$ cat src/rtl/encoder_pkg.sv
// Shared definitions for the quadrature encoder emulator: Gray quadrant
// encoding of {a,b} and the one-quadrant advance functions.
package encoder_pkg;

  typedef enum logic [1:0] {
    Q0 = 2'b00,
    Q1 = 2'b10,
    Q2 = 2'b11,
    Q3 = 2'b01
  } quad_e;

  function automatic quad_e next_cw(input quad_e q);
    case (q)
      Q0:      return Q1;
      Q1:      return Q2;
      Q2:      return Q3;
      default: return Q0;
    endcase
  endfunction

  function automatic quad_e next_ccw(input quad_e q);
    case (q)
      Q0:      return Q3;
      Q3:      return Q2;
      Q2:      return Q1;
      default: return Q0;
    endcase
  endfunction

endpackage

$ cat src/rtl/quad_encoder_ch.sv
// One encoder channel: signed step backlog, edge pacing, Gray quadrant,
// position modulo PPR, index and sticky saturation flag.
module quad_encoder_ch
  import encoder_pkg::*;
#(
  parameter int PPR    = 1024,
  parameter int POS_W  = 16,
  parameter int PEND_W = 8,
  parameter int DIV_W  = 16
) (
  input  logic             clk,
  input  logic             rst,
  input  logic             step_cw,
  input  logic             step_ccw,
  input  logic [DIV_W-1:0] div,
  input  logic             clr_ovf,
  output logic             a,
  output logic             b,
  output logic             z,
  output logic [POS_W-1:0] pos,
  output logic             busy,
  output logic             ovf
);

  localparam logic signed [PEND_W-1:0] P_ONE  = PEND_W'(1);
  localparam logic signed [PEND_W-1:0] P_MAX  = {1'b0, {(PEND_W-1){1'b1}}};
  localparam logic signed [PEND_W-1:0] P_MIN  = -P_MAX;
  localparam logic        [POS_W-1:0]  POS_LAST = POS_W'(PPR - 1);

  quad_e                    quad_q, quad_d;
  logic signed [PEND_W-1:0] pend_q, pend_d;
  logic        [DIV_W-1:0]  tmr_q, tmr_d;
  logic        [POS_W-1:0]  pos_q, pos_d;
  logic                     z_q, z_d;
  logic                     busy_q, busy_d;
  logic                     ovf_q, ovf_d;

  logic                     req_up, req_dn, sat_hit, step_ok;
  logic signed [PEND_W-1:0] eff;
  logic        [DIV_W-1:0]  tmr_load;

  // NOTE: every always_comb output gets a default first so no path can
  // leave a signal unassigned and infer a latch.
  always_comb begin
    req_up   = step_cw && !step_ccw;
    req_dn   = step_ccw && !step_cw;
    // A request that would push the backlog past its clamp is dropped.
    sat_hit  = (req_up && pend_q == P_MAX) || (req_dn && pend_q == P_MIN);
    eff      = pend_q;
    if (req_up && !sat_hit) eff = pend_q + P_ONE;
    if (req_dn && !sat_hit) eff = pend_q - P_ONE;

    tmr_load = (div == '0) ? '0 : div - DIV_W'(1);
    step_ok  = (tmr_q == '0) && (eff != '0);

    quad_d = quad_q;
    pend_d = eff;
    tmr_d  = (tmr_q == '0) ? '0 : tmr_q - DIV_W'(1);
    pos_d  = pos_q;

    if (step_ok) begin
      tmr_d = tmr_load;
      if (!eff[PEND_W-1]) begin
        quad_d = next_cw(quad_q);
        pend_d = eff - P_ONE;
        pos_d  = (pos_q == POS_LAST) ? '0 : pos_q + POS_W'(1);
      end else begin
        quad_d = next_ccw(quad_q);
        pend_d = eff + P_ONE;
        pos_d  = (pos_q == '0) ? POS_LAST : pos_q - POS_W'(1);
      end
    end

    ovf_d  = sat_hit ? 1'b1 : (clr_ovf ? 1'b0 : ovf_q);
    z_d    = (pos_d == '0);
    busy_d = (pend_d != '0);
  end

  // NOTE: state registers use non-blocking assignments only; reset is
  // synchronous, so requests seen in a reset cycle are simply discarded.
  always_ff @(posedge clk) begin
    if (rst) begin
      quad_q <= Q0;
      pend_q <= '0;
      tmr_q  <= '0;
      pos_q  <= '0;
      z_q    <= 1'b1;
      busy_q <= 1'b0;
      ovf_q  <= 1'b0;
    end else begin
      quad_q <= quad_d;
      pend_q <= pend_d;
      tmr_q  <= tmr_d;
      pos_q  <= pos_d;
      z_q    <= z_d;
      busy_q <= busy_d;
      ovf_q  <= ovf_d;
    end
  end

  assign a    = quad_q[1];
  assign b    = quad_q[0];
  assign z    = z_q;
  assign pos  = pos_q;
  assign busy = busy_q;
  assign ovf  = ovf_q;

endmodule

$ cat src/rtl/quad_encoder_gen.sv
// Multi-channel rate-limited quadrature encoder emulator: NUM_CH independent
// channels sharing the edge-spacing divisor and the overflow clear.
module quad_encoder_gen
  import encoder_pkg::*;
#(
  parameter int NUM_CH = 2,
  parameter int PPR    = 1024,
  parameter int POS_W  = 16,
  parameter int PEND_W = 8,
  parameter int DIV_W  = 16
) (
  input  logic                    clk,
  input  logic                    rst,
  input  logic [NUM_CH-1:0]       step_cw,
  input  logic [NUM_CH-1:0]       step_ccw,
  input  logic [DIV_W-1:0]        div,
  input  logic                    clr_ovf,
  output logic [NUM_CH-1:0]       a,
  output logic [NUM_CH-1:0]       b,
  output logic [NUM_CH-1:0]       z,
  output logic [NUM_CH*POS_W-1:0] pos,
  output logic [NUM_CH-1:0]       busy,
  output logic [NUM_CH-1:0]       ovf
);

  for (genvar i = 0; i < NUM_CH; i++) begin : g_ch
    quad_encoder_ch #(
      .PPR   (PPR),
      .POS_W (POS_W),
      .PEND_W(PEND_W),
      .DIV_W (DIV_W)
    ) u_ch (
      .clk     (clk),
      .rst     (rst),
      .step_cw (step_cw[i]),
      .step_ccw(step_ccw[i]),
      .div     (div),
      .clr_ovf (clr_ovf),
      .a       (a[i]),
      .b       (b[i]),
      .z       (z[i]),
      .pos     (pos[i*POS_W +: POS_W]),
      .busy    (busy[i]),
      .ovf     (ovf[i])
    );
  end

endmodule

$ cat config.mk
export PLATFORM = ihp-sg13g2
export DESIGN_NAME = quad_encoder_gen
export DESIGN_NICKNAME = d
export VERILOG_FILES = /design/src/rtl/encoder_pkg.sv /design/src/rtl/quad_encoder_ch.sv /design/src/rtl/quad_encoder_gen.sv
export SDC_FILE = /design/constraint.sdc
export NUM_CORES = 1
export LEC_CHECK = 0
export BUFFER_PORTS_ARGS = -buffer_cell sg13g2_buf_2
export CAP_MARGIN = 30
export CORE_MARGIN = 20
export CORE_UTILIZATION = 25
export CTS_CLUSTER_DIAMETER = 50
export DETAILED_ROUTE_END_ITERATION = 6
export GPL_ROUTABILITY_DRIVEN = 0
export PLACE_DENSITY = 0.41
export SYNTH_ARGS = -nofsm -noshare
export SYNTH_HDL_FRONTEND = slang
export SYNTH_SLANG_ARGS = --single-unit
$ cat constraint.sdc
create_clock -name clk -period 4.7 [get_ports clk]
set_input_delay 0.94 -clock clk [delete_from_list [all_inputs] [get_ports clk]]
set_output_delay 0.94 -clock clk [all_outputs]
set_load 0.1 [all_outputs]
$ cat ihp-sg13g2_excerpts/config.mk
# From ihp-sg13g2/config.mk (excerpt)
# The design's config.mk overrides what is set with ?=.
export DONT_USE_CELLS += \
sg13g2_lgcp_1 \
sg13g2_sighold \
sg13g2_slgcp_1 \
sg13g2_dfrbp_2
export IO_PLACER_V ?= Metal2
export IO_PLACER_H ?= Metal3
export CORE_MARGIN ?= 17.5
export PLACE_DENSITY ?= 0.65
export MIN_ROUTING_LAYER    ?= Metal2
export MAX_ROUTING_LAYER    ?= Metal5
$ cat ihp-sg13g2_excerpts/tech.lef
# From ihp-sg13g2/lef/sg13g2_tech.lef (excerpt)
LAYER Metal1
  TYPE ROUTING ;
  DIRECTION HORIZONTAL ;
  PITCH 0.42 ;
  WIDTH 0.16 ;
END Metal1
LAYER Metal2
  TYPE ROUTING ;
  DIRECTION VERTICAL ;
  PITCH 0.48 ;
  WIDTH 0.20 ;
END Metal2
LAYER Metal3
  TYPE ROUTING ;
  DIRECTION HORIZONTAL ;
  PITCH 0.42 ;
  WIDTH 0.20 ;
END Metal3
LAYER Metal4
  TYPE ROUTING ;
  DIRECTION VERTICAL ;
  PITCH 0.48 ;
  WIDTH 0.20 ;
END Metal4
LAYER Metal5
  TYPE ROUTING ;
  DIRECTION HORIZONTAL ;
  PITCH 0.42 ;
  WIDTH 0.20 ;
END Metal5
# From ihp-sg13g2/lef/sg13g2_stdcell.lef (excerpt)
SITE CoreSite
  CLASS CORE ;
  SIZE 0.48 BY 3.78 ;
END CoreSite
$ cat ihp-sg13g2_excerpts/setRC.tcl
# From ihp-sg13g2/setRC.tcl (excerpt)
# kohm/um and pF/um, for estimates until the routed wires are extracted.
set_layer_rc -layer Metal2 -resistance 2.53519E-03 -capacitance 1.69121E-04
set_layer_rc -layer Metal3 -resistance 1.54329E-03 -capacitance 1.82832E-04
set_layer_rc -layer Metal4 -resistance 6.31424E-04 -capacitance 1.66454E-04
set_layer_rc -layer Metal5 -resistance 6.84051E-04 -capacitance 8.57431E-05
set_wire_rc -signal -resistance 2.07259E-03 -capacitance 1.73072E-04
set_wire_rc -clock -resistance 2.48603E-03 -capacitance 1.44812E-04
$ cat ihp-sg13g2_excerpts/cells.lib
/* Excerpt of the cell library that the flow read, with its values unchanged. Cells: for some kinds
   of gate, the type with the most instances after synthesis of run 1. Some cells of the worst setup
   path after layout of run 1 are included. Delay tables are given for some arcs of that path, cut
   to the rows and columns near its slews and loads. Where several tables fit an arc's edges, the
   slowest sets its delay; tables that set no delay on this path are left out. Other cells,
   attributes and tables are omitted. */
/* ihp-sg13g2/lib/sg13g2_stdcell_typ_1p20V_25C.lib */
library (sg13g2_stdcell_typ_1p20V_25C) {
  delay_model : table_lookup;
  capacitive_load_unit (1,pf);
  leakage_power_unit : "1pW";
  time_unit : "1ns";
  voltage_unit : "1V";
  nom_temperature : 25;
  nom_voltage : 1.2;
  operating_conditions (sg13g2_stdcell_typ_1p20V_25C) {
    process : 1;
    temperature : 25;
    voltage : 1.2;
  }
  lu_table_template (TIMING_DELAY_7x7ds1) {
    variable_1 : input_net_transition;
    variable_2 : total_output_net_capacitance;
  }
  cell (sg13g2_a21o_1) {
    area : 12.7008;
    pin (X) {
      direction : "output";
      function : "((A1*A2)+B1)";
      timing () {
        related_pin : "A1";
        timing_sense : positive_unate;
        timing_type : combinational;
        when : "!B1";
        cell_rise (TIMING_DELAY_7x7ds1) {
          index_1 ("0.0186, 0.0966");
          index_2 ("0.001, 0.0234");
          values ( \
            "0.0807687, 0.15146", \
            "0.116643, 0.187459" \
          );
        }
      }
    }
    pin (A1) {
      direction : "input";
      capacitance : 0.00271758;
    }
    pin (A2) {
      direction : "input";
      capacitance : 0.00280734;
    }
    pin (B1) {
      direction : "input";
      capacitance : 0.00263163;
    }
  }
  cell (sg13g2_a21oi_1) {
    area : 9.072;
    cell_leakage_power : 114.477;
    pin (Y) {
      direction : "output";
      function : "!((A1*A2)+B1)";
    }
    pin (A1) {
      direction : "input";
      capacitance : 0.00301392;
    }
    pin (A2) {
      direction : "input";
      capacitance : 0.00304949;
    }
    pin (B1) {
      direction : "input";
      capacitance : 0.00287829;
    }
  }
  cell (sg13g2_buf_1) {
    area : 7.2576;
    pin (X) {
      direction : "output";
      function : "A";
      timing () {
        related_pin : "A";
        timing_sense : positive_unate;
        timing_type : combinational;
        cell_rise (TIMING_DELAY_7x7ds1) {
          index_1 ("0.0966, 0.174, 0.3294");
          index_2 ("0.0234, 0.039, 0.0648");
          values ( \
            "0.149228, 0.192875, 0.26469", \
            "0.170779, 0.214343, 0.286279", \
            "0.202704, 0.246186, 0.317797" \
          );
        }
      }
    }
    pin (A) {
      direction : "input";
      capacitance : 0.00226339;
    }
  }
  cell (sg13g2_dfrbpq_1) {
    area : 48.9888;
    cell_leakage_power : 510.516;
    pin (Q) {
      direction : "output";
      function : "IQ";
    }
    pin (CLK) {
      direction : "input";
      capacitance : 0.00276968;
    }
    pin (D) {
      direction : "input";
      capacitance : 0.00141962;
    }
    pin (RESET_B) {
      direction : "input";
      capacitance : 0.00508666;
    }
    ff (IQ,IQN) {
      clear : "RESET_B'";
      clocked_on : "CLK";
      next_state : "D";
    }
  }
  cell (sg13g2_nand2_1) {
    area : 7.2576;
    cell_leakage_power : 81.2456;
    pin (Y) {
      direction : "output";
      function : "!(A*B)";
      timing () {
        related_pin : "B";
        timing_sense : negative_unate;
        timing_type : combinational;
        cell_rise (TIMING_DELAY_7x7ds1) {
          index_1 ("0.3294, 0.6408");
          index_2 ("0.001, 0.0234, 0.039");
          values ( \
            "0.0840519, 0.222351, 0.284003", \
            "0.106256, 0.301444, 0.384298" \
          );
        }
      }
    }
    pin (A) {
      direction : "input";
      capacitance : 0.00288593;
    }
    pin (B) {
      direction : "input";
      capacitance : 0.00297812;
    }
  }
  cell (sg13g2_nor2_1) {
    area : 7.2576;
    cell_leakage_power : 82.9235;
    pin (Y) {
      direction : "output";
      function : "!(A+B)";
    }
    pin (A) {
      direction : "input";
      capacitance : 0.00304068;
    }
    pin (B) {
      direction : "input";
      capacitance : 0.00291906;
    }
  }
  cell (sg13g2_o21ai_1) {
    area : 9.072;
    pin (Y) {
      direction : "output";
      function : "!((A1+A2)*B1)";
      timing () {
        related_pin : "B1";
        timing_sense : negative_unate;
        timing_type : combinational;
        when : "(!A1 * A2)";
        cell_rise (TIMING_DELAY_7x7ds1) {
          index_1 ("0.0186, 0.0966, 0.174");
          index_2 ("0.001, 0.0234");
          values ( \
            "0.0262113, 0.103863", \
            "0.049992, 0.147256", \
            "0.0625123, 0.18345" \
          );
        }
      }
    }
    pin (A1) {
      direction : "input";
      capacitance : 0.00337155;
    }
    pin (A2) {
      direction : "input";
      capacitance : 0.0033406;
    }
    pin (B1) {
      direction : "input";
      capacitance : 0.00320963;
    }
  }
  cell (sg13g2_xor2_1) {
    area : 14.5152;
    pin (X) {
      direction : "output";
      function : "(A^B)";
      timing () {
        related_pin : "B";
        timing_sense : non_unate;
        timing_type : combinational;
        cell_rise (TIMING_DELAY_7x7ds1) {
          index_1 ("0.0186, 0.0966");
          index_2 ("0.0234, 0.039");
          values ( \
            "0.183117, 0.273298", \
            "0.215298, 0.305925" \
          );
        }
      }
    }
    pin (A) {
      direction : "input";
      capacitance : 0.00574527;
    }
    pin (B) {
      direction : "input";
      capacitance : 0.00513561;
    }
  }
}
After elaboration in Yosys (flattened, before gate mapping)
Cells that the tools add are included.
{ "op_classes": {"addsub": 15, "n_eq_ne": 12, "n_reduce_logical": 37, "muxes": 30} }
{ "ops": {"columns": ["cell", "n"], "rows": [
  ["2-to-1 mux 16 bit", 13],
  ["zero test 16 bit", 7],
  ["subtractor 16 x 1 -> 16 bit, second input constant", 5],
  ["2-to-1 mux 8 bit", 8],
  ["adder 16 x 1 -> 16 bit, second input constant", 2],
  ["adder 8 x 2 -> 8 bit, second input constant", 4],
  ["equality test 16 x 10 -> 1 bit, second input constant", 2],
  ["equality test 8 bit, second input constant", 4],
  ["nonzero test 8 bit", 4],
  ["subtractor 8 x 2 -> 8 bit, second input constant", 4],
  ["one-hot mux 2 bit (3 select lines)", 4],
  ["logical AND 1 bit", 14],
  ["equality test 2 bit, second input constant", 4],
  ["zero test 1 bit", 6],
  ["equality test 2 x 1 -> 1 bit, second input constant", 2],
  ["zero test 2 bit", 2],
  ["2-to-1 mux 2 bit", 2],
  ["nonzero test 2 bit", 2],
  ["2-to-1 mux 1 bit", 3],
  ["logical OR 1 bit", 2]
]} }
{ "word_totals": {"output_inout_bits": 42, "regBits": 90, "word_cells": 108} }

Logic depth before layout (Yosys ltp)
Gate-level depths: netlist of run 1.
{ "logic_depth": {"word_depth": 12, "mapped_depth": 15, "depth_no_buf": 10} }

Hierarchy
Synthesis of run 1 repeated with hierarchy kept, for this count alone.
{ "hier_totals": {"cells_unflattened": 1050, "hier_area_um2": 14314.0} }
{ "modules_own_cells": {"columns": ["module", "n_inst", "cells_each", "area_per_inst_um2"], "rows": [
  ["quad_encoder_ch", 2, 525, 7157.0]
]} }

Worst setup path before layout of run 1
Ideal clock, no wire load.
{ "synth_path": {"path_type": "in2reg", "startpoint": "input step_cw[1]", "endpoint": "register g_ch[1].u_ch.z_q", "t_arrival_ns": 2.609, "cell_stages": 13, "path_slack_ns": 1.974, "path_cell_list": "buf_4 nand2b_1 nor4_2 mux2_1 a221oi_1 nand4_1 buf_4 buf_16 nand3_1 xor2_1 nand4_1 nor4_2 a21o_1"} }
{ "synth_via": {"elab_chain_len": 12} }
{ "synth_rtl": {"columns": ["item", "line_no", "text"], "rows": [
  ["start, declared", "quad_encoder_gen.sv:14", "input logic [NUM_CH-1:0] step_cw,"],
  ["zero test 1 bit", "quad_encoder_ch.sv:46", "req_dn = step_ccw && !step_cw;"],
  ["logical AND 1 bit", "quad_encoder_ch.sv:46", null],
  ["logical AND 1 bit", "quad_encoder_ch.sv:48", "sat_hit = (req_up && pend_q == P_MAX) || (req_dn && pend_q == P_MIN);"],
  ["logical OR 1 bit", "quad_encoder_ch.sv:48", null],
  ["zero test 1 bit", "quad_encoder_ch.sv:50, quad_encoder_ch.sv:51", null],
  ["logical AND 1 bit", "quad_encoder_ch.sv:50", "if (req_up && !sat_hit) eff = pend_q + P_ONE;"],
  ["2-to-1 mux 8 bit", "quad_encoder_ch.sv:50", null],
  ["2-to-1 mux 8 bit (*)", "quad_encoder_ch.sv:51", "if (req_dn && !sat_hit) eff = pend_q - P_ONE;"],
  ["nonzero test 8 bit", "quad_encoder_ch.sv:54", "step_ok = (tmr_q == '0) && (eff != '0);"],
  ["logical AND 1 bit", "quad_encoder_ch.sv:54", null],
  ["2-to-1 mux 16 bit (*)", "quad_encoder_ch.sv:61", "if (step_ok) begin"],
  ["zero test 16 bit (*)", "quad_encoder_ch.sv:75", "z_d = (pos_d == '0);"],
  ["end signal, assigned", "quad_encoder_ch.sv:95", "z_q <= z_d;"],
  ["end, declared", "quad_encoder_ch.sv:34", "logic z_q, z_d;"]
]} }
Mark *: on every way between the ends. The rest lies on a longest branch, timed or not.
A chain may end at the register's enable or synchronous reset.

Worst setup path in the final report of run 1
Ends and elaborated chain as after synthesis.

The excerpt's cells in the synthesized netlist of run 1
{ "synth_cells_by_type": {"columns": ["cell_type", "n", "area_um2"], "rows": [
  ["nor2_1", 135, 979.8],
  ["dfrbpq_1", 90, 4409.0],
  ["a21oi_1", 68, 616.9],
  ["nand2_1", 61, 442.7],
  ["o21ai_1", 60, 544.3],
  ["buf_1", 57, 413.7],
  ["xor2_1", 20, 290.3],
  ["a21o_1", 19, 241.3],
  ["other types (29)", 476, 5315.2],
  ["all cells", 986, 13253.2]
]} }

Worst setup path after layout of run 1, arc by arc
Loads are pin plus wire capacitance. Wire resistance can move a delay away from a plain table lookup.
{ "layout_launch": {"path_type": "in2reg", "port_arrival_ns": 0.9400} }
{ "layout_path_arcs": {"columns": ["cell_type", "pins", "edges", "wire_delay_in_ns", "input_slew_ns", "output_load_pF", "arc_delay_ns", "out_arrival_ns"], "rows": [
  ["buf_2", "A to X", "rise to rise", 0.0001, 0.0002, 0.0157, 0.0696, 1.0097],
  ["nand3_1", "A to Y", "rise to fall", 0.0002, 0.0416, 0.0277, 0.2168, 1.2267],
  ["nor3_1", "C to Y", "fall to rise", 0.0003, 0.2471, 0.0143, 0.2476, 1.4745],
  ["o21ai_1", "A1 to Y", "rise to fall", 0.0001, 0.2342, 0.0067, 0.1307, 1.6053],
  ["xor2_1", "B to X", "fall to rise", 0.0001, 0.0808, 0.0328, 0.2626, 1.8680],
  ["nand4_1", "B to Y", "rise to fall", 0.0009, 0.2911, 0.0404, 0.4915, 2.3604],
  ["nand2_1", "B to Y", "fall to rise", 0.0008, 0.4726, 0.0192, 0.2275, 2.5887],
  ["buf_1", "A to X", "rise to rise", 0.0001, 0.1854, 0.0513, 0.2504, 2.8392],
  ["buf_1", "A to X", "rise to rise", 0.0008, 0.2137, 0.0251, 0.1835, 3.0236],
  ["nand3_1", "A to Y", "rise to fall", 0.0003, 0.1094, 0.0038, 0.0906, 3.1144],
  ["o21ai_1", "B1 to Y", "fall to rise", 0.0000, 0.0692, 0.0035, 0.0518, 3.1662],
  ["a21o_1", "A1 to X", "rise to rise", 0.0000, 0.0798, 0.0020, 0.1120, 3.2783]
]} }
{ "layout_path_end": {"t_arrival_ns": 3.2783, "required_time_ns": 4.8800, "path_slack_ns": 1.6017} }

==> results by stage, run 1 <==
Synthesis:
- The netlist uses 37 different library cells.
- The number of warning messages in the yosys log is 1.
- The number of synthesized register bits is 90.
- The post-synthesis instance area is around 0.013 sq mm.
- Of the synthesized area, sequential elements account for 0.3327.
- The flip-flop cell with the highest count after synthesis is dfrbpq_1.
- The per-instance average area after synthesis is roughly 13 sq um.
- After technology mapping, the gate count stands at slightly below 1k.

Setup path:
- Along the worst path, the maximum fanout reaches 8.
- The worst register-to-register path begins at g_ch[1].u_ch.pend_q[0]$_SDFF_PP0_.
- The peak per-stage delay on the critical path is approximately 0.49 ns.
- For the worst setup path, the data required time is 4.88 ns.
- The arrival time at the worst endpoint is roughly 3.3 ns.
- Traced cell by cell, the critical path runs through buf_2 > nand3_1 > nor3_1 > o21ai_1 > xor2_1 > nand4_1 > nand2_1 > buf_1 > buf_1 > nand3_1 > o21ai_1 > a21o_1.
- The startpoint class of the critical path is an input port.
- STA classifies the critical path endpoint as a register.
- Measured in cells, the most critical reg-to-reg path has a length of 11.
- The category of the most critical setup path is input port to register.
- The worst register-to-register path ends at g_ch[1].u_ch.z$_SDFF_PP1_.
- On the critical path, the stage with the largest delay is an instance of nand4_1.
- The setup slack of the worst register-to-register path is approximately 2.0 ns.

Global route:
- The first-pass GRT wire length is 46.03 mm.
- The via count of the first global-routing pass was between 6k and 7k.
- The total overflow left after global routing is 0.
- The number of antenna violations at the first check in global routing came to 0.
- The global-route usage over all layers is 0.05392.
- Entering global routing, the biggest net connects 17 pins.

Clock network:
- Counting the buffers created by CTS gives 17.
- The count of H-tree levels built during CTS is 4.
- Clock tree synthesis selected as its root buffer the cell buf_8.
- After clock tree synthesis, the flow added hold-fix buffers numbering 0.
- The buffers inserted during post-CTS setup optimization is 0.
- TritonCTS built the clock tree.
- The sink count of the clock tree is 90.
- The number of buffers on the longest clock path is 2.
- The clock reaches the later pin of the worst-skew pair after 0.31 ns.
- The count of cells resized by post-cts repair is 0.
- After clock tree synthesis, the clock-pin slew on the worst setup and hold paths is ~0.030 ns.

Final layout:
- Once layout is complete, the utilization of the core stands at 0.2818.
- Once layout is done, the placed cells without fillers occupy between 0.01 and 0.015 sq mm.
- The fraction of layout instances using a drive strength above 1 is 0.08774.
- Counting the fill cells in the layout gives 3673.
- The number of antenna diodes in the final layout is 0.
- The layout overhead on the synthesized area is 10.88%.
- The number of nets at the end of the flow is 1136.

STA:
- The highest clock rate is 0.3228 GHz.
- The worst path in the final design needs a cycle of 3.098 ns, including I/O delays and setup.
- The count of endpoints failing hold in the final timing report came to 0.
- The number of setup violations in the final report is 0.
- For the pin with the worst max-slew slack, the measured transition is around 0.5 ns.
- The minimum setup slack in the final design is around 1.6 ns.
- The worst setup skew after layout is approximately 0.016 ns.
- In this run the tightest slew margin relative to its limit is 0.8002.
- Setup repair after global routing left no endpoint under its margin.
- The max-slew violation count is 0.
- Setup total negative slack on the finished layout was measured at 0 ns.
- The number of max-fanout violations in the final report was 1.
- Dividing the final minimum period by the clock period gives 0.6592.

Floorplan:
- The starting utilization of the core area is 0.2542.
- The die is roughly 270 microns wide.
- After floorplanning, the core was sized to cover 0.05215 sq mm.
- Measured along the y axis, the die boundary spans around 270 microns.
- The standard-cell row count is 60.
- The number of well taps is 0.
- The die covers roughly 0.073 sq mm.
- During I/O placement, the number of pins put on the boundary was 65.

Route:
- The first routing iteration left between 200 and 300 violations.
- The final antenna-violating net count is 0.
- For this run, design rule violations remaining after detail routing come to 0.
- The number of vias after detailed routing is 6726.
- The first detailed-routing pass ran for 4 iterations.
- Dividing the detail-routed wire length by the instance count gives 26.49 microns.
- The final layout contains routed wiring with a total length of 29.59 mm.
- The via density per instance is about 6.0.

Power:
- IR analysis of the VDD net gives a maximum drop of 4.154 mV.
- Cell internal power was estimated by the tool at about 2.4 mW.
- For this design the total switching power over the nets is ~1.4 mW.
- The power share of the sequential group is 0.375.
- The proportion of power drawn by the clock network is 0.198.
- The share of power burned in combinational logic is 0.427.
- Power comes to 3.880 mW.
- The switching share of power is 0.3729.
- The total power divided by cell area is 264.0 mW/mm^2.
- The leakage component of the power is about 2400 nW.

Worst hold path:
- The worst hold path belongs to the class register to register.
- The worst hold path terminates at g_ch[0].u_ch.tmr_q[13]$_SDFF_PP0_.
- The cell depth of the worst min-delay path is 2.
- The source of the worst hold timing path is g_ch[0].u_ch.tmr_q[13]$_SDFF_PP0_.

Place:
- At the placement stage, the worst setup path has a slack of roughly 1.3 ns.
- Summed over all nets, the half-perimeter wirelength after detailed placement is ~24 mm.
- The instance area at placement is approximately 0.014 sq mm.
- The number of input and output port buffers inserted is between 60 and 70.

Status:
- The final reports fail on max-fanout violations.
- The run finished, with violations left.

Flow run:
- Max-cap violations in this run came to 0.
-- routing by layer --
layer | up-vias | GRT usage | wire length, microns
Metal5 | - | 0 | 0
Metal1 | 3624 | - | -
Metal4 | 0 | 0 | 400
Metal3 | 74 | 0.09414 | 14080
Metal2 | 3028 | 0.1245 | 15110
-- power groups by stage --
stage                     combinational (mW)  sequential (mW)  clock, mW
after global routing                    1.84             1.48      0.826
after global placement                  1.68             1.47          0
final                                   1.66             1.46      0.769
after CTS                               1.67             1.46      0.798
after detailed placement                1.66             1.47          0
after floorplan                         1.35             1.48          0
-- critical path, delay by kind of cell --
family	cells	cell delay [ns]
xor gates and xnor gates	1	0.26
AOI/OAI and AO/OA	3	0.29
and+or+nand+nor	5	1.28
buffers and inverters	3	0.50
-- synth_stat cells, drive strengths merged, types with 9 or more instances --
cell type,instances,share of area
nor2,139,0.077
buf,106,0.076
dfrbpq,90,0.33
a21oi,68,0.047
nand2,62,0.034
nor3,60,0.042
o21ai,60,0.041
xnor2,52,0.057
inv,37,0.015
nand3,36,0.025
a22oi,27,0.022
nand2b,26,0.018
nand4,25,0.021
and2,23,0.016
nor2b,22,0.015
nor4,22,0.025
xor2,20,0.022
a21o,19,0.018
a221oi,16,0.018
and4,15,0.016
mux2,13,0.018
and3,12,0.011
or4,10,0.011
or2,9,0.0062
-- kinds of logic (layout without fill, tap and decap cells) --
kind of cell | count (synthesis) | in the layout | share of synthesized area
AO/OA/AOI/OAI | 190 | 190 | 0.1455
flip-flops | 90 | 90 | 0.3327
buffers and inverters | 143 | 185 | 0.09131
AND/OR/NAND/NOR | 477 | 477 | 0.3334
other | 1 | 90 | 0.0005476
multiplexers | 13 | 13 | 0.01780
XOR/XNOR | 72 | 72 | 0.07886
-- metrics by stage --
stage                     instances  hold WS (ns)
after detailed placement       1094        0.3084
final                          1117        0.3150
after global placement         1094        0.3055
after global routing           1117        0.3447
after CTS                      1117        0.3168
after floorplan                1075        0.2855
-- cell type report --
class / count / area, sq um / area share
Clock inverter: 6 / 32.66 / 0.002222
Timing Repair Buffer: 125 / 1023 / 0.06963
Inverter: 37 / 201.4 / 0.01370
Sequential cell: 90 / 4409 / 0.3000
Clock buffer: 17 / 749.3 / 0.05099
Tie cell: 90 / 653.2 / 0.04444
Multi-Input combinational cell: 752 / 7628 / 0.5190
-- flip-flops by register name, summed over array words and instances, names as in the netlist --
| signal | flops |
|---|---|
| g_ch.u_ch.pos | 32 |
| g_ch.u_ch.tmr_q | 32 |
| g_ch.u_ch.pend_q | 16 |
| g_ch.u_ch.quad_q | 4 |
| g_ch.u_ch.busy | 2 |
| g_ch.u_ch.ovf | 2 |
| g_ch.u_ch.z | 2 |
-- how the worst max path moves through the flow --
stage	from	endpoint	slack, ns	cells after the start
3_5_place_dp	step_cw[1]	g_ch[1].u_ch.z$_SDFF_PP1_	1.35	12
2_1_floorplan	step_cw[1]	g_ch[1].u_ch.z$_SDFF_PP1_	1.97	13
4_1_cts	step_cw[1]	g_ch[1].u_ch.z$_SDFF_PP1_	1.66	12
5_1_grt	step_cw[1]	g_ch[1].u_ch.pend_q[5]$_SDFF_PP0_	1.42	12
6_report	step_cw[1]	g_ch[1].u_ch.z$_SDFF_PP1_	1.60	12
3_3_place_gp	step_ccw[1]	g_ch[1].u_ch.tmr_q[2]$_SDFF_PP0_	1.38	11
-- layout by cell type, fill, tap and decap left out --
cell type / Yosys / final
buf_2: 36 / 64
dfrbpq_1: 90 / 90
nor2_1: 135 / 135
nor2b_2: 1 / 1
nand2b_1: 25 / 25
nor3_2: 1 / 1
nand2_2: 1 / 1
nor2_2: 4 / 4
a21oi_1: 68 / 68
buf_16: 2 / 16
or2_1: 9 / 9
or3_1: 8 / 8
a221oi_1: 16 / 16
nor3_1: 59 / 59
tiehi: 1 / 90
inv_1: 37 / 43
nor4_1: 13 / 13
nand2_1: 61 / 61
and3_1: 12 / 12
buf_8: 2 / 1
and4_1: 15 / 15
xor2_1: 20 / 20
buf_1: 57 / 61
a21o_1: 19 / 19
xnor2_1: 52 / 52
nand2b_2: 1 / 1
nor2b_1: 21 / 21
nand4_1: 25 / 25
a22oi_1: 27 / 27
and2_1: 23 / 23
mux2_1: 13 / 13
nand3_1: 36 / 36
or4_1: 10 / 10
nand3b_1: 8 / 8
o21ai_1: 60 / 60
nor4_2: 9 / 9
No activity file was read; power rests on OpenSTA's default activity.
==> run 2: changes to the inputs <==
- ABC_AREA: default -> 1
- clock period: 4.7 -> 2.95 ns (I/O delays scaled with it)
==> results by stage, run 2 <==
Status:
- The flow ran to the end, but the final reports show violations.
- The checks that failed: max-fanout violations.

STA:
- The number of max-fanout violations in the final report came to 1 (unchanged).
- The max-slew violation count is 0 (unchanged).
- Setup repair after global routing left no endpoint under its margin.
- Derived from the worst setup path, the maximum achievable clock frequency is 0.3922 GHz.
- The count of endpoints failing hold in the final timing report is 0 (unchanged).
- The headroom to the max-slew limit is 0.9044 (+0.1043).
- The worst setup skew after layout is 0.006038 ns (-0.01025 ns).
- The sum of negative setup slack was 0 ns (unchanged).
- The transition time at the pin with the least slew margin came to 0.2397 ns (-0.2614 ns).
- The shortest clock period the worst path allows after layout is 2.549 ns.
- Dividing the final minimum period by the clock period gives 0.8642.
- The number of setup violations in the final report is 0 (unchanged).

Final layout:
- The most common cell after layout, fill and taps aside is nand2_1.
- The number of nets at the end of the flow is 1150 (+1.2%).
- The fraction of layout instances using a drive strength above 1 is 0.1282 (+0.04047).
- The antenna diode instance count is 0 (unchanged).
- The layout overhead on the synthesized area is 14.43%.
- In the layout the commonest cells are 185 x nand2_1, 122 x nor2_1, 90 x dfrbpq_1, 90 x tiehi, 86 x inv_1.

Route:
- The number of iterations in the first detailed-routing pass was 4 (unchanged).
- The count of unresolved DRC violations after routing is 0 (unchanged).
- The via density per instance was 5.269 (-13%).
- The routed length on Metal3 is 10.57 mm (-25%).
- The detailed router's first-iteration violation count is 221 (-16%).
- The wire length on Metal4 is 176 microns (-56%).
- The overall routed net length is 23.89 mm (-19%).
- The highest metal layer with signal wires is Metal4.
- The sum of routed wire segments on Metal2 is 13.14 mm (-13%).
- The final antenna-violating net count came to 0 (unchanged).
- The average detailed-routed wire length per instance is 21.12 microns (-20%).
- The number of vias after detailed routing was 5959 (-11%).

Clock network:
- The number of clock buffers inserted by TritonCTS is 17 (unchanged).
- The number of buffers on the longest clock path was 2 (unchanged).
- Clock tree synthesis selected as its root buffer the cell buf_8.
- The clock-pin slew on the worst setup and hold paths is 0.03 ns (about the same).
- The sink count of the clock tree came to 90 (unchanged).
- The clock latency of the later-clocked register in the worst-skew pair is 0.30 ns (about the same).
- The count of H-tree levels built during CTS is 4 (unchanged).
- The count of hold-fix buffers inserted at cts is 0 (unchanged).
- The CTS tree is built.

Setup path:
- The endpoint required time on the critical path is 3.13 ns (-1.75 ns).
- The peak per-stage delay on the critical path came to 0.22 ns (-0.27 ns).
- The maximum net fanout on the critical path is 8 (unchanged).
- STA classifies the critical path startpoint as a register.
- The arrival time at the worst endpoint is 2.73 ns (-0.55 ns).
- The worst setup path is captured at a register.
- The number of buffers and inverters on the critical path is 2 (-1).
- The setup path with the least slack is of type register to register.
- The kind of cell with the highest combined delay on the critical path is simple AND/OR/NAND/NOR gates.
- The signal on the critical path passes through nor3_2 > nand2b_2 > nor4_2 > nand2b_2 > nor2_2 > nand2b_2 > nor2_2 > nand2b_2 > nor2_2 > nand2b_2 > nor2_1 > nand2_1 > a21oi_2 > buf_2 > buf_1 > nand2_1 > o21ai_1 > nand2_1 > nor4_1 > nand2_1 > nand2_1.
- The cell type of the slowest stage on the worst timing path is nand2_1.

Power:
- The total chip power was 6.819 mW (+76%).
- The peak supply drop is 7.844 mV (+89%).
- The total power divided by cell area was 491.1 mW/mm^2 (+86%).
- The leakage component of the power is 2126 nW (-10%).

Global route:
- The number of antenna violations at the first check in global routing came to 0 (unchanged).
- The via count of the first global-routing pass is 6207 (-11%).
- The global-route usage over all layers is 0.04810 (-0.005822).
- The total congestion overflow is 0 (unchanged).
- The pin count of the biggest net entering global routing is 17 (unchanged).
- The first-pass GRT wire length was 38.25 mm (-17%).

Place:
- The HPWL after detailed placement came to 19.50 mm (-18%).
- The number of input and output port buffers inserted is 64 (unchanged).

Synthesis:
- The distinct cell type count after synthesis came to 34 (-8.1%).
- The post-synthesis instance area came to 0.01214 sq mm (-8.4%).
- For this run, the leading register cell type out of synthesis is dfrbpq_1.
- The biggest area contributor in the post-synthesis netlist is dfrbpq_1.
- The number of warning messages in the yosys log is 1 (unchanged).
- The register area share after synthesis is 0.3633 (+0.03062).
- The per-instance average area after synthesis is 12.80 sq um (-4.8%).
- The commonest cells after synthesis are 185 x nand2_1, 122 x nor2_1, 90 x dfrbpq_1.
- Yosys attributes the largest share of cell area to dfrbpq_1 36%, nand2_1 11%, nor2_1 7.3%.
- The share of Yosys cell area claimed by the top area cell type is 0.3633 (+0.03062).
- The number of synthesized register bits came to 90 (unchanged).
- The instance count of the mapped netlist is 948 (-3.9%).
- The cell with the most instances after synthesis is nand2_1.

Floorplan:
- The top-level port count is 65 (unchanged).
- The standard-cell row count came to 57 (-5.0%).
- The starting utilization of the core area was 0.2562 (+0.002049).
- The die span in y is 260.3 microns (-3.7%).
- The width of the die is 260.3 microns (-3.7%).
- The number of well taps came to 0 (unchanged).
- The placeable core area is 0.04737 sq mm (-9.2%).
- The area of the die came to 0.06777 sq mm (-7.2%).

Flow run:
- The total of max-cap violations is 0 (unchanged).

Worst hold path:
- The kind of path behind the tightest hold check is register to register.
run 2: per-stage QoR:
step | instances | util | instance area [sq um] | worst slack [ns] | hold WS, ns
after floorplan | 1037 | - | 12780 | 0.4621 | 0.2768
after global placement | 1106 | 0.2764 | 13090 | 0.07106 | 0.2981
after detailed placement | 1106 | 0.2764 | 13090 | 0.1221 | 0.3035
after CTS | 1129 | 0.2929 | 13870 | 0.3147 | 0.3126
after global routing | 1131 | 0.2932 | 13890 | 0.06537 | 0.3313
final | 1131 | 0.2932 | 13890 | 0.4006 | 0.3084
run 2: final cells by class:
type                    instances  area [sq um]
inverters                      96         573.4
flip-flops and latches         90          4409
fillers                      3345         33480
tie cells                      90         653.2
clock inverters                 6         32.66
clock buffers                  17         749.3
repair buffers                122          1031
multi-input cells             710          6439
run 2: worst register-to-register path: cells and delay by family, from the launching register on:
kind,cells,stage delay [ns]
AO/OA/AOI/OAI,2,0.25
flip-flops,1,0.20
AND/OR/NAND/NOR,17,1.70
buffers and inverters,2,0.27
run 2: path summary, 6_finish.rpt:
| check | start | to | slack (ns) | depth (start not counted) |
|---|---|---|---|---|
| worst max-delay path | g_ch[0].u_ch.tmr_q[0]$_SDFF_PP0_ | g_ch[0].u_ch.z$_SDFF_PP1_ | 0.40 | 21 |
| worst min register to register | g_ch[1].u_ch.ovf$_SDFFE_PP0P_ | g_ch[1].u_ch.ovf$_SDFFE_PP0P_ | 0.31 | 2 |
| worst min-delay path | g_ch[1].u_ch.ovf$_SDFFE_PP0P_ | g_ch[1].u_ch.ovf$_SDFFE_PP0P_ | 0.31 | 2 |
| worst max register to register | g_ch[0].u_ch.tmr_q[0]$_SDFF_PP0_ | g_ch[0].u_ch.z$_SDFF_PP1_ | 0.40 | 21 |
run 2: kinds of logic (layout without fill, tap and decap cells):
logic type / after synthesis / after routing / synth area share
compound gates: 166 / 166 / 0.1303
xor+xnor: 59 / 59 / 0.07057
buf+inv: 147 / 241 / 0.1055
flops: 90 / 90 / 0.3633
other cells: 1 / 90 / 0.0005980
simple gates: 485 / 485 / 0.3297
run 2: repair_timing:
| action | 4_1_cts | 5_1_grt |
|---|---|---|
| resized for setup | 0 | 0 |
| setup buffers | 0 | 2 |
| endpoints found under the setup margin | 0 | 1 |
run 2: per-layer routing:
layer | global-route usage | up-vias
Metal2 | 0.1159 | 2579
Metal3 | 0.07961 | 28
Metal5 | 0 | -
Metal1 | - | 3352
Metal4 | 0.0005083 | 0
run 2: report_power, final:
| part | total [mW] | internal (mW) | switching [mW] |
|---|---|---|---|
| clock | 1.23 | 0.818 | 0.409 |
| sequential | 2.31 | 2.13 | 0.178 |
| combinational | 3.28 | 1.18 | 2.10 |
| total | 6.82 | 4.13 | 2.68 |
